[src/rtl/mem_arb_pkg.sv]
`default_nettype none
// +----------------------------------------------------------------------------+
// | mem_arb_pkg                                                                |
// | Shared types and constants for the fetch/data memory port arbiter.         |
// | Revision: 1.0                                                              |
// +----------------------------------------------------------------------------+
package mem_arb_pkg;

  typedef enum logic [1:0] {
    ARB_IDLE = 2'd0,
    ARB_IF   = 2'd1,
    ARB_D    = 2'd2
  } arb_state_t;

  localparam int ADDR_W_DFLT  = 16;
  localparam int DATA_W_DFLT  = 16;
  localparam int STARVE_CNT_W = 4;

endpackage
`default_nettype wire

[src/rtl/arb_starve_counter.sv]
`default_nettype none
// +----------------------------------------------------------------------------+
// | arb_starve_counter                                                         |
// | Saturating count of data grants taken while a fetch was waiting.           |
// | Revision: 1.0                                                              |
// +----------------------------------------------------------------------------+
module arb_starve_counter
  import mem_arb_pkg::*;
#(
  parameter int LIMIT = 4
) (
  input  logic clk,
  input  logic reset,      // active low
  input  logic i_inc,
  input  logic i_clr,
  output logic o_atLimit
);

  localparam logic [STARVE_CNT_W-1:0] c_limit = STARVE_CNT_W'(LIMIT);

  logic [STARVE_CNT_W-1:0] r_count;

  // Clear wins over increment: a fetch grant always resets the fairness window.
  always_ff @(posedge clk or negedge reset) begin
    if (!reset) begin
      r_count <= '0;
    end else if (i_clr) begin
      r_count <= '0;
    end else if (i_inc && (r_count != c_limit)) begin
      r_count <= r_count + 1'b1;
    end
  end

  assign o_atLimit = (r_count == c_limit);

endmodule
`default_nettype wire

[src/rtl/mem_port_arbiter.sv]
`default_nettype none
// +----------------------------------------------------------------------------+
// | mem_port_arbiter                                                           |
// | Shares one single-ported memory between fetch and data stages; data wins  |
// | ties. Define MEM_ARB_STARVE_EN to force a fetch grant after STARVE_LIMIT   |
// | consecutive data grants with fetch waiting.                                |
// | Revision: 1.0                                                              |
// +----------------------------------------------------------------------------+
module mem_port_arbiter
  import mem_arb_pkg::*;
#(
  parameter int ADDR_W       = ADDR_W_DFLT,
  parameter int DATA_W       = DATA_W_DFLT,
  parameter int STARVE_LIMIT = 4
) (
  input  logic              clk,
  input  logic              reset,      // asynchronous, active low
  input  logic              if_req,
  input  logic [ADDR_W-1:0] if_addr,
  output logic [DATA_W-1:0] if_rdata,
  output logic              if_ready,
  input  logic              d_req,
  input  logic              d_we,
  input  logic [ADDR_W-1:0] d_addr,
  input  logic [DATA_W-1:0] d_wdata,
  output logic [DATA_W-1:0] d_rdata,
  output logic              d_ready,
  output logic              mem_en,
  output logic              mem_we,
  output logic [ADDR_W-1:0] mem_addr,
  output logic [DATA_W-1:0] mem_wdata,
  input  logic [DATA_W-1:0] mem_rdata,
  input  logic              mem_ack,
  output logic              stall_if,
  output logic              stall_mem
);

  arb_state_t        r_state;
  arb_state_t        w_nextState;
  logic              w_grantIf;
  logic              w_grantD;
  logic              w_atLimit;
  logic [ADDR_W-1:0] r_addr;
  logic              r_we;
  logic [DATA_W-1:0] r_wdata;
  logic              r_ifReady;
  logic              r_dReady;
  logic [DATA_W-1:0] r_ifRdata;
  logic [DATA_W-1:0] r_dRdata;

`ifdef MEM_ARB_STARVE_EN
  logic w_starveInc;
  logic w_starveClr;

  assign w_starveInc = w_grantD & if_req;
  assign w_starveClr = w_grantIf | ((r_state == ARB_IDLE) & ~if_req);

  arb_starve_counter #(
    .LIMIT (STARVE_LIMIT)
  ) u_starveCounter (
    .clk       (clk),
    .reset     (reset),
    .i_inc     (w_starveInc),
    .i_clr     (w_starveClr),
    .o_atLimit (w_atLimit)
  );
`else
  assign w_atLimit = 1'b0;
`endif

  always_ff @(posedge clk or negedge reset) begin
    if (!reset) begin
      r_state <= ARB_IDLE;
    end else begin
      r_state <= w_nextState;
    end
  end

  // Grants are only decided in ARB_IDLE, so an outstanding access is never preempted.
  always_comb begin
    w_nextState = r_state;
    w_grantIf   = 1'b0;
    w_grantD    = 1'b0;
    case (r_state)
      ARB_IDLE: begin
        if (d_req && !(if_req && w_atLimit)) begin
          w_grantD    = 1'b1;
          w_nextState = ARB_D;
        end else if (if_req) begin
          w_grantIf   = 1'b1;
          w_nextState = ARB_IF;
        end
      end
      ARB_IF, ARB_D: begin
        if (mem_ack) begin
          w_nextState = ARB_IDLE;
        end
      end
      default: begin
        w_nextState = ARB_IDLE;
      end
    endcase
  end

  always_ff @(posedge clk or negedge reset) begin
    if (!reset) begin
      r_addr    <= '0;
      r_we      <= 1'b0;
      r_wdata   <= '0;
      r_ifReady <= 1'b0;
      r_dReady  <= 1'b0;
      r_ifRdata <= '0;
      r_dRdata  <= '0;
    end else begin
      r_ifReady <= 1'b0;
      r_dReady  <= 1'b0;
      if (w_grantIf) begin
        r_addr  <= if_addr;
        r_we    <= 1'b0;
        r_wdata <= '0;
      end else if (w_grantD) begin
        r_addr  <= d_addr;
        r_we    <= d_we;
        r_wdata <= d_wdata;
      end
      if ((r_state == ARB_IF) && mem_ack) begin
        r_ifReady <= 1'b1;
        r_ifRdata <= mem_rdata;
      end
      // Stores complete without disturbing the last loaded value.
      if ((r_state == ARB_D) && mem_ack) begin
        r_dReady <= 1'b1;
        if (!r_we) begin
          r_dRdata <= mem_rdata;
        end
      end
    end
  end

  assign mem_en    = (r_state != ARB_IDLE);
  assign mem_we    = r_we;
  assign mem_addr  = r_addr;
  assign mem_wdata = r_wdata;
  assign if_rdata  = r_ifRdata;
  assign if_ready  = r_ifReady;
  assign d_rdata   = r_dRdata;
  assign d_ready   = r_dReady;
  assign stall_if  = if_req & ~r_ifReady;
  assign stall_mem = d_req & ~r_dReady;

endmodule
`default_nettype wire

[config.mk]
export PLATFORM = asap7
export DESIGN_NAME = mem_port_arbiter
export DESIGN_NICKNAME = d
export VERILOG_FILES = /design/src/rtl/mem_arb_pkg.sv /design/src/rtl/arb_starve_counter.sv /design/src/rtl/mem_port_arbiter.sv
export SDC_FILE = /design/constraint.sdc
export NUM_CORES = 1
export LEC_CHECK = 0
export BUFFER_PORTS_ARGS = -buffer_cell BUFx4_ASAP7_75t_R
export CAP_MARGIN = 20
export CORE_ASPECT_RATIO = 1.2
export CORE_UTILIZATION = 52
export CORNER = TC
export CTS_BUF_LIST = BUFx8_ASAP7_75t_R
export CTS_CLUSTER_DIAMETER = 25
export DETAILED_ROUTE_END_ITERATION = 10
export GPL_TIMING_DRIVEN = 0
export PLACE_DENSITY = 0.91
export RECOVER_POWER = 25
export SLEW_MARGIN = 20
export SYNTH_ARGS = -nofsm -noshare
export SYNTH_HDL_FRONTEND = slang
export SYNTH_HIERARCHICAL = 1
export SYNTH_MINIMUM_KEEP_SIZE = 0
export SYNTH_SLANG_ARGS = --single-unit
export TNS_END_PERCENT = 5
[constraint.sdc]
# times in ps, capacitances in fF
create_clock -name clk -period 270 [get_ports clk]
set_input_delay 54 -clock clk [delete_from_list [all_inputs] [get_ports clk]]
set_output_delay 54 -clock clk [all_outputs]
set_load 5 [all_outputs]
==> impl_summary.md, run 1 <==
Setup path
The nature of the critical path startpoint is a register. For the worst setup path, the data required time is 216 ps. The critical path goes through AND2x4 -> INVx4 -> BUFx4. The combined buffer and inverter count along the critical path is 2. The critical path crosses 3 cells after its start point. Measured in cells, the most critical reg-to-reg path has a length of 4. The worst flop-to-flop path endpoint is d_rdata[8]$_DFFE_PN0P_. Across all register-to-register paths, the minimum setup slack is 31 ps. On the worst path, the slowest cell contributes a delay of 75 ps.

The timing startpoint of the critical path is r_state[1]$_DFFE_PN0P_. The startpoint identified for the worst register-to-register timing path is r_state[1]$_DFFE_PN0P_. Among all stages on the critical path, the largest delay is contributed by DFFASRHQNx1_ASAP7_75t_R.

Data arrives at the worst endpoint at 206 ps. STA classifies the critical path endpoint as a primary output. The highest fanout seen on the critical path is 10. Grouping stages by cell kind, the critical path spends the most delay in flip-flops. The worst setup path endpoint is mem_en. The critical path class is reg -> out.

Status
The checks that failed: slew limit. The flow ran to the end, but the final reports show violations.

Floorplanning
For this design the top-level I/O count stands at 140. The floorplan has 39 rows. The effective utilization at floorplan is 0.531.

The floorplan die height is 12.7 um. The floorplan step defined a core boundary enclosing 92.7 um^2. The chip width is 10.9 um. The area of the die is 138 um^2.

Routing
The via count is 4120. After detailed routing, the number of remaining DRC violations is 0. The count of nets left with antenna violations after detail routing is 0. After detailed routing, the average wire length per cell comes to 1.95 um. The iteration-0 DRC count of the detailed router is 84. Dividing the detail-routed via count by the number of cells gives 6.58. Before antenna repair, the detailed router went through 4 iterations.

In the detailed route, the total length drawn on M3 is 634 um. Summed over all nets, wire length on M4 after detailed routing comes to 137 um. The detailed-routing wirelength on M2 is 378 um.

The routed design has 1220 um of wire. Signal routing reaches up to M5.

STA
The pin slew with the least headroom to its limit is 321 ps. Setup repair after global routing left no endpoint under its margin. Setup violations remaining at the end of the flow were counted as 0. The max-slew violation count came to 12. The worst path meets setup with 9.76 ps of slack. Final hold analysis gives a worst-case slack of 32.4 ps.

The summed negative setup slack over all endpoints is 0 ps. The clock period minus worst slack is 260 ps. The count of endpoints failing hold in the final timing report is 0.

The worst slew margin relative to its limit is -0.00410. For this run, the top clock speed supported by timing is 3.84 GHz. The post-route fraction of the period consumed by the critical path is 0.964. On the final layout, the worst clock skew is 2.77 ps.

Synth
The leading area contributor after synthesis is DFFASRHQNx1_ASAP7_75t_R. The number of library cell types mapped by synthesis is 24. The area of the mapped netlist is 49.2 um^2. The portion of synthesized cell area occupied by the leading cell type is 0.532. The Yosys step of the flow raised 32 warnings.

In this run, synthesis produced a sequential element count of 69. After synthesis, the cell types taking the most area are DFFASRHQNx1_ASAP7_75t_R (53%), OA31x2_ASAP7_75t_R (7.1%), INVx1_ASAP7_75t_R (6.3%), AO21x1_ASAP7_75t_R (5.7%), AO32x1_ASAP7_75t_R (4.3%). The mean post-synth cell area is 0.151 um^2. The sequential area share after synthesis is 0.532.

The cell count after synthesis came out at 326.

Layout
The count of cells in the finished layout, fillers not included, comes to 626. The area taken by multi-input logic gates is 17.5 um^2. Relative to the synthesized area, the layout overhead comes to 43.8%. The top cell types in the final layout, fill and taps aside, are BUFx4_ASAP7_75t_R (137), INVx1_ASAP7_75t_R (72), DFFASRHQNx1_ASAP7_75t_R (69), TIEHIx1_ASAP7_75t_R (69), AO21x1_ASAP7_75t_R (32). The repair_antennas step left the layout with diodes totalling 0.

After filler insertion, the fill cell instance count of the layout stands at 416. The layout cell share with drive strength beyond 1 is 0.434. The most frequent standard cell in the layout excluding fill and tap cells is BUFx4_ASAP7_75t_R. Across the whole layout, storage elements account for 26.2 um^2. After the last flow step, the layout net total stands at 613.

CTS
The post-cts gate resize count is 0. The number of setup buffers added after CTS is 0. The number of hold-repair buffers added at the cts stage is 0. The maximum count of clock buffers along a single path is 2.

CTS built an H-tree with a depth of 3. Clock-pin slew was measured on the worst setup and hold paths at 15 ps. Clock tree synthesis inserted a total of 9 buffers.

For this design, the sink count on the clock tree is 69. Clock tree synthesis selected as its root buffer the cell BUFx8_ASAP7_75t_R. TritonCTS built the clock tree.

Clock latency on the worst-skew pair, taken at its later pin, is 53 ps.

Min path
In this run the most critical hold path is launched from d_wdata[5]. The type of the worst min-delay path is in -> reg.

Power
The power density over cell area is 25400 mW/mm^2. For this design the static power due to leakage is 0.0504 uW. The completed layout was analyzed and its total power is 1800 uW. The worst vdd rail ir drop is 8.56 mV.

Placed design
The number of buffer cells added on primary ports is 138. After legalization and detailed placement, the total HPWL measured 970 um. The congestion estimate from routability-driven global placement came to 0.547. Timing analysis after detailed placement gives a worst setup slack of 20.9 ps. The post-placement cell count is 610.

Global routing
The maximum number of pins on one net before global-route repair is 70. The via count of the first global-routing pass is 3965. In the global route stage, overall resource usage came out at 0.110.

The leftover overflow at the end of global routing is 0. The global-route wire length before repair is 1940 um.

Flow run
The number of max-capacitance violations reported is 0.
## area by class of cell
class / count / area share
Buffer: 25 / 0.0311
Multi-Input combinational cell: 157 / 0.247
Tie cell: 69 / 0.0427
Inverter: 74 / 0.0468
Clock buffer: 11 / 0.0272
Clock inverter: 5 / 0.00433
Tap cell: 78 / 0.0322
Timing Repair Buffer: 138 / 0.199
Sequential cell: 69 / 0.370
## routing by layer
metal | GRT usage | vias up
M1 | - | 1485
M2 | 0.227 | 2188
M3 | 0.229 | 366
M4 | 0.0307 | 81
M5 | 0.0518 | 0
M6 | 0 | 0
M7 | 0 | -
## worst min-delay path by stage
stage,end,cells after the start
floorplan,d_rdata[0]$_DFFE_PN0P_,0
global placement,mem_wdata[4]$_DFFE_PN0P_,2
detailed placement,mem_wdata[8]$_DFFE_PN0P_,2
CTS,mem_wdata[4]$_DFFE_PN0P_,2
global route,mem_wdata[4]$_DFFE_PN0P_,2
finish,mem_wdata[5]$_DFFE_PN0P_,2
## cells in the mapped netlist (all sizes together)
cell type,number
AND3,17
BUF,25
AND5,16
AO21,33
TIEHI,1
INV,74
AO32,18
DFFASRHQN,69
AND4,16
OR3,1
OA31,16
OA21,16
OR2,16
NAND2,1
OA211,2
OR4,1
AND2,4
## metrics by stage
step	area (um^2)	utilization
final	70.7	0.763
after global routing	70.7	0.763
after CTS	70.7	0.763
after detailed placement	68.5	0.739
after global placement	68.5	0.739
after floorplan	52.2	-
## report_power, final
| group | switching, uW | internal (uW) |
|---|---|---|
| sequential | 49.0 | 499 |
| clock | 110 | 143 |
| combinational | 546 | 452 |
## cells by family (layout without fill, tap and decap cells)
| kind of cell | count (synthesis) | count (layout) | synth area share |
|---|---|---|---|
| flops | 69 | 69 | 0.532 |
| buf+inv | 99 | 253 | 0.112 |
| simple gates | 72 | 72 | 0.144 |
| other cells | 1 | 69 | 0.000889 |
| compound gates | 85 | 85 | 0.211 |
## flip-flops by register name, indices dropped and copies added (netlist names)
signal / count
mem_we: 1
mem_wdata: 16
d_rdata: 16
r_state: 2
mem_addr: 16
if_ready: 1
if_rdata: 16
d_ready: 1
Power figures use the tool's default switching activity.
==> inputs of run 2 (changes only) <==
--- a/config.mk
+++ b/config.mk
@@ -15,7 +15,7 @@
 export DETAILED_ROUTE_END_ITERATION = 10
 export GPL_TIMING_DRIVEN = 0
 export PLACE_DENSITY = 0.91
-export RECOVER_POWER = 25
+export RECOVER_POWER = 100
 export SLEW_MARGIN = 20
 export SYNTH_ARGS = -nofsm -noshare
 export SYNTH_HDL_FRONTEND = slang
==> run 2 against run 1 <==
  * Wire length decreased by 0.33%
  * First-iteration DRC count increased by 3.6%
  * Critical path type unchanged
  * Critical path depth unchanged
  * Clock-buffer cell count unchanged
  * Combinational power decreased by 1%
  * Via count decreased by 0.44%
  * Die area unchanged
  * Maximum frequency increased by 0.38%
  * Hold slack improved by 0.21 ps
  * Final area decreased by 0.49%
  * Power decreased by 0.62%
  * The run still ends with slew limit unresolved
  * Clock power about the same
==> impl_summary.md, run 2 (synthesized netlist as in run 1, its figures left out) <==
STA
The max-slew violation count is 24 (+12). The post-route fraction of the period consumed by the critical path is 0.960 (-0.00367). The summed negative setup slack over all endpoints was 0 ps (unchanged). The worst slew margin relative to its limit is -0.0235 (-0.0194). The setup violation total in the final timing report is 0 (unchanged). The clock skew after layout is 2.67 ps (-0.0970 ps). The pin slew with the least headroom to its limit is 328 ps (+6.20 ps).

The count of endpoints failing hold in the final timing report is 0 (unchanged). The clock period minus worst slack was 259 ps (-0.992 ps). The maximum clock frequency came to 3.86 GHz (+0.38%). Setup repair after global routing left no endpoint under its margin.

Setup path
The critical path goes through AND2x4 -> INVx4 -> BUFx4. The nature of the critical path startpoint is a register. STA classifies the critical path endpoint as a primary output. The number of cells on the worst reg-to-reg path is 5 (+1). The data arrival time of the critical path is 205 ps (about the same). The worst-path cell with the longest stage delay is DFFASRHQNx1_ASAP7_75t_R. The setup path with the least slack is of type reg -> out. The highest fanout seen on the critical path is 10 (unchanged).

The biggest cell delay along the critical path is 75 ps (about the same). The required time reported for the critical path endpoint is 216 ps (about the same).

Floorplanning
The top-level port count came to 140 (unchanged). The placeable core area is 92.7 um^2 (unchanged). The floorplan row count is 39 (unchanged). The floorplan die height is 12.7 um (unchanged). The chip width is 10.9 um (unchanged). The area of the die came to 138 um^2 (unchanged).

The effective utilization at floorplan came to 0.531 (unchanged).

CTS
The clock-pin slew reported for the worst setup and hold paths after clock tree synthesis is 15 ps (about the same). The clock tree root buffer cell is BUFx8_ASAP7_75t_R. The maximum count of clock buffers along a single path is 2 (unchanged). The source-to-sink clock delay at the later pin of the worst-skew pair is 52 ps (about the same). The number of buffers created by CTS is 9 (unchanged).

The number of buffers inserted by post-CTS setup repair is 0 (unchanged). The count of H-tree levels built during CTS came to 3 (unchanged). The clock sink count is 69 (unchanged). The post-cts gate resize count is 0 (unchanged). The number of hold-repair buffers added at the cts stage is 0 (unchanged). TritonCTS built the clock tree.

Global routing
The via count of the first global-routing pass was 3965 (unchanged). The global-route usage over all layers is 0.110 (unchanged). The global-route wire length before repair is 1940 um (unchanged). The leftover overflow at the end of global routing is 0 (unchanged). The maximum number of pins on one net before global-route repair is 70 (unchanged).

Layout
The layout cell share with drive strength beyond 1 is 0.427 (-0.00730). The top cell types in the final layout, fill and taps aside, are BUFx4_ASAP7_75t_R (137), INVx1_ASAP7_75t_R (73), DFFASRHQNx1_ASAP7_75t_R (69), TIEHIx1_ASAP7_75t_R (69), AO21x1_ASAP7_75t_R (33). The non-filler instance count after layout is 626 (unchanged). The final-stage net count is 613 (unchanged). Relative to the synthesized area, the layout overhead comes to 43.1%.

The number of antenna diodes was 0 (unchanged). The most frequent standard cell in the layout excluding fill and tap cells is BUFx4_ASAP7_75t_R.

Flow run
The number of max-capacitance violations reported is 0 (unchanged).

Placed design
The number of buffer cells added on primary ports is 138 (unchanged). The post-placement cell count is 610 (unchanged). The HPWL after detailed placement was 970 um (unchanged).

The final RePlAce weighted congestion is 0.547 (unchanged).

Routing
The total length of routed wires is 1220 um (-0.33%). The count of TritonRoute iterations in the first routing pass was 4 (unchanged). The iteration-0 DRC count of the detailed router is 87 (+3.6%). The detailed-route DRC error count is 0 (unchanged). The average wire length per cell after detail routing is 1.95 um (-0.33%).

The ratio of routed vias to standard cells is 6.55 (-0.44%). The via count is 4102 (-0.44%). The count of nets left with antenna violations after detail routing is 0 (unchanged).

Min path
The cell count of the worst hold path is 2 (unchanged). The worst hold path belongs to the class in -> reg.

Power
The worst vdd rail ir drop is 8.55 mV (about the same). The power consumption is 1790 uW (-0.62%). The leakage power figure is 0.0495 uW (-1.7%). The power density over cell area is 25400 mW/mm^2 (-0.13%).

Status
The checks that failed: slew limit. The run finished, with violations left.
==> run 2: power by group <==
part	internal [uW]	total (uW)	switching, uW
Sequential	499	548	48.4
Clock	143	253	110
Combinational	443	987	544
Total	1090	1790	702
==> run 2: layout make-up <==
cell class	count	area, um^2
fill	425	22.3
timing repair buffer	138	14.1
sequential	69	26.2
clock inverter	5	0.306
tap	78	2.27
tie	69	3.02
buffer	25	1.91
multi-input combinational	157	17.4
inverter	74	3.30
clock buffer	11	1.92
==> run 2: path summary, 6_finish.rpt <==
check	startpoint	to	slack [ps]
max	r_state[1]$_DFFE_PN0P_	mem_en	11
min	d_wdata[5]	mem_wdata[5]$_DFFE_PN0P_	33
max reg2reg	r_state[1]$_DFFE_PN0P_	mem_addr[8]$_DFFE_PN0P_	13
min reg2reg	mem_wdata[8]$_DFFE_PN0P_	mem_wdata[8]$_DFFE_PN0P_	68
max in group asynchronous	reset	mem_addr[0]$_DFFE_PN0P_	138
min in group asynchronous	reset	mem_wdata[12]$_DFFE_PN0P_	60
==> run 2: worst max-delay path: cells and delay by family, from the launching register on <==
kind / cells / cell delay (ps)
buffers and inverters: 2 / 37
AND/OR/NAND/NOR: 1 / 38
flip-flops: 1 / 75
==> run 2: layer usage <==
metal  global-route usage  part of all wire  vias up  routed length [um]
M1                      -                 -     1485                   -
M4                 0.0307              0.11       82                 139
M5                 0.0518             0.061        0                  74
M7                      0                 0        -                   0
M6                      0                 0        0                   0
M2                  0.227              0.31     2158                 373
M3                  0.229              0.52      377                 631
==> run 2: through the flow <==
stage               instance area [um^2]   util  hold slack, ps  setup WS (ps)
floorplan                           52.2      -            32.8           48.8
global placement                    68.5  0.739            67.5           21.8
detailed placement                  68.5  0.739            68.4           20.9
CTS                                 70.7  0.763            31.8           10.6
global route                        70.4  0.759            30.8           5.76
finish                              70.4  0.759            32.6           10.8
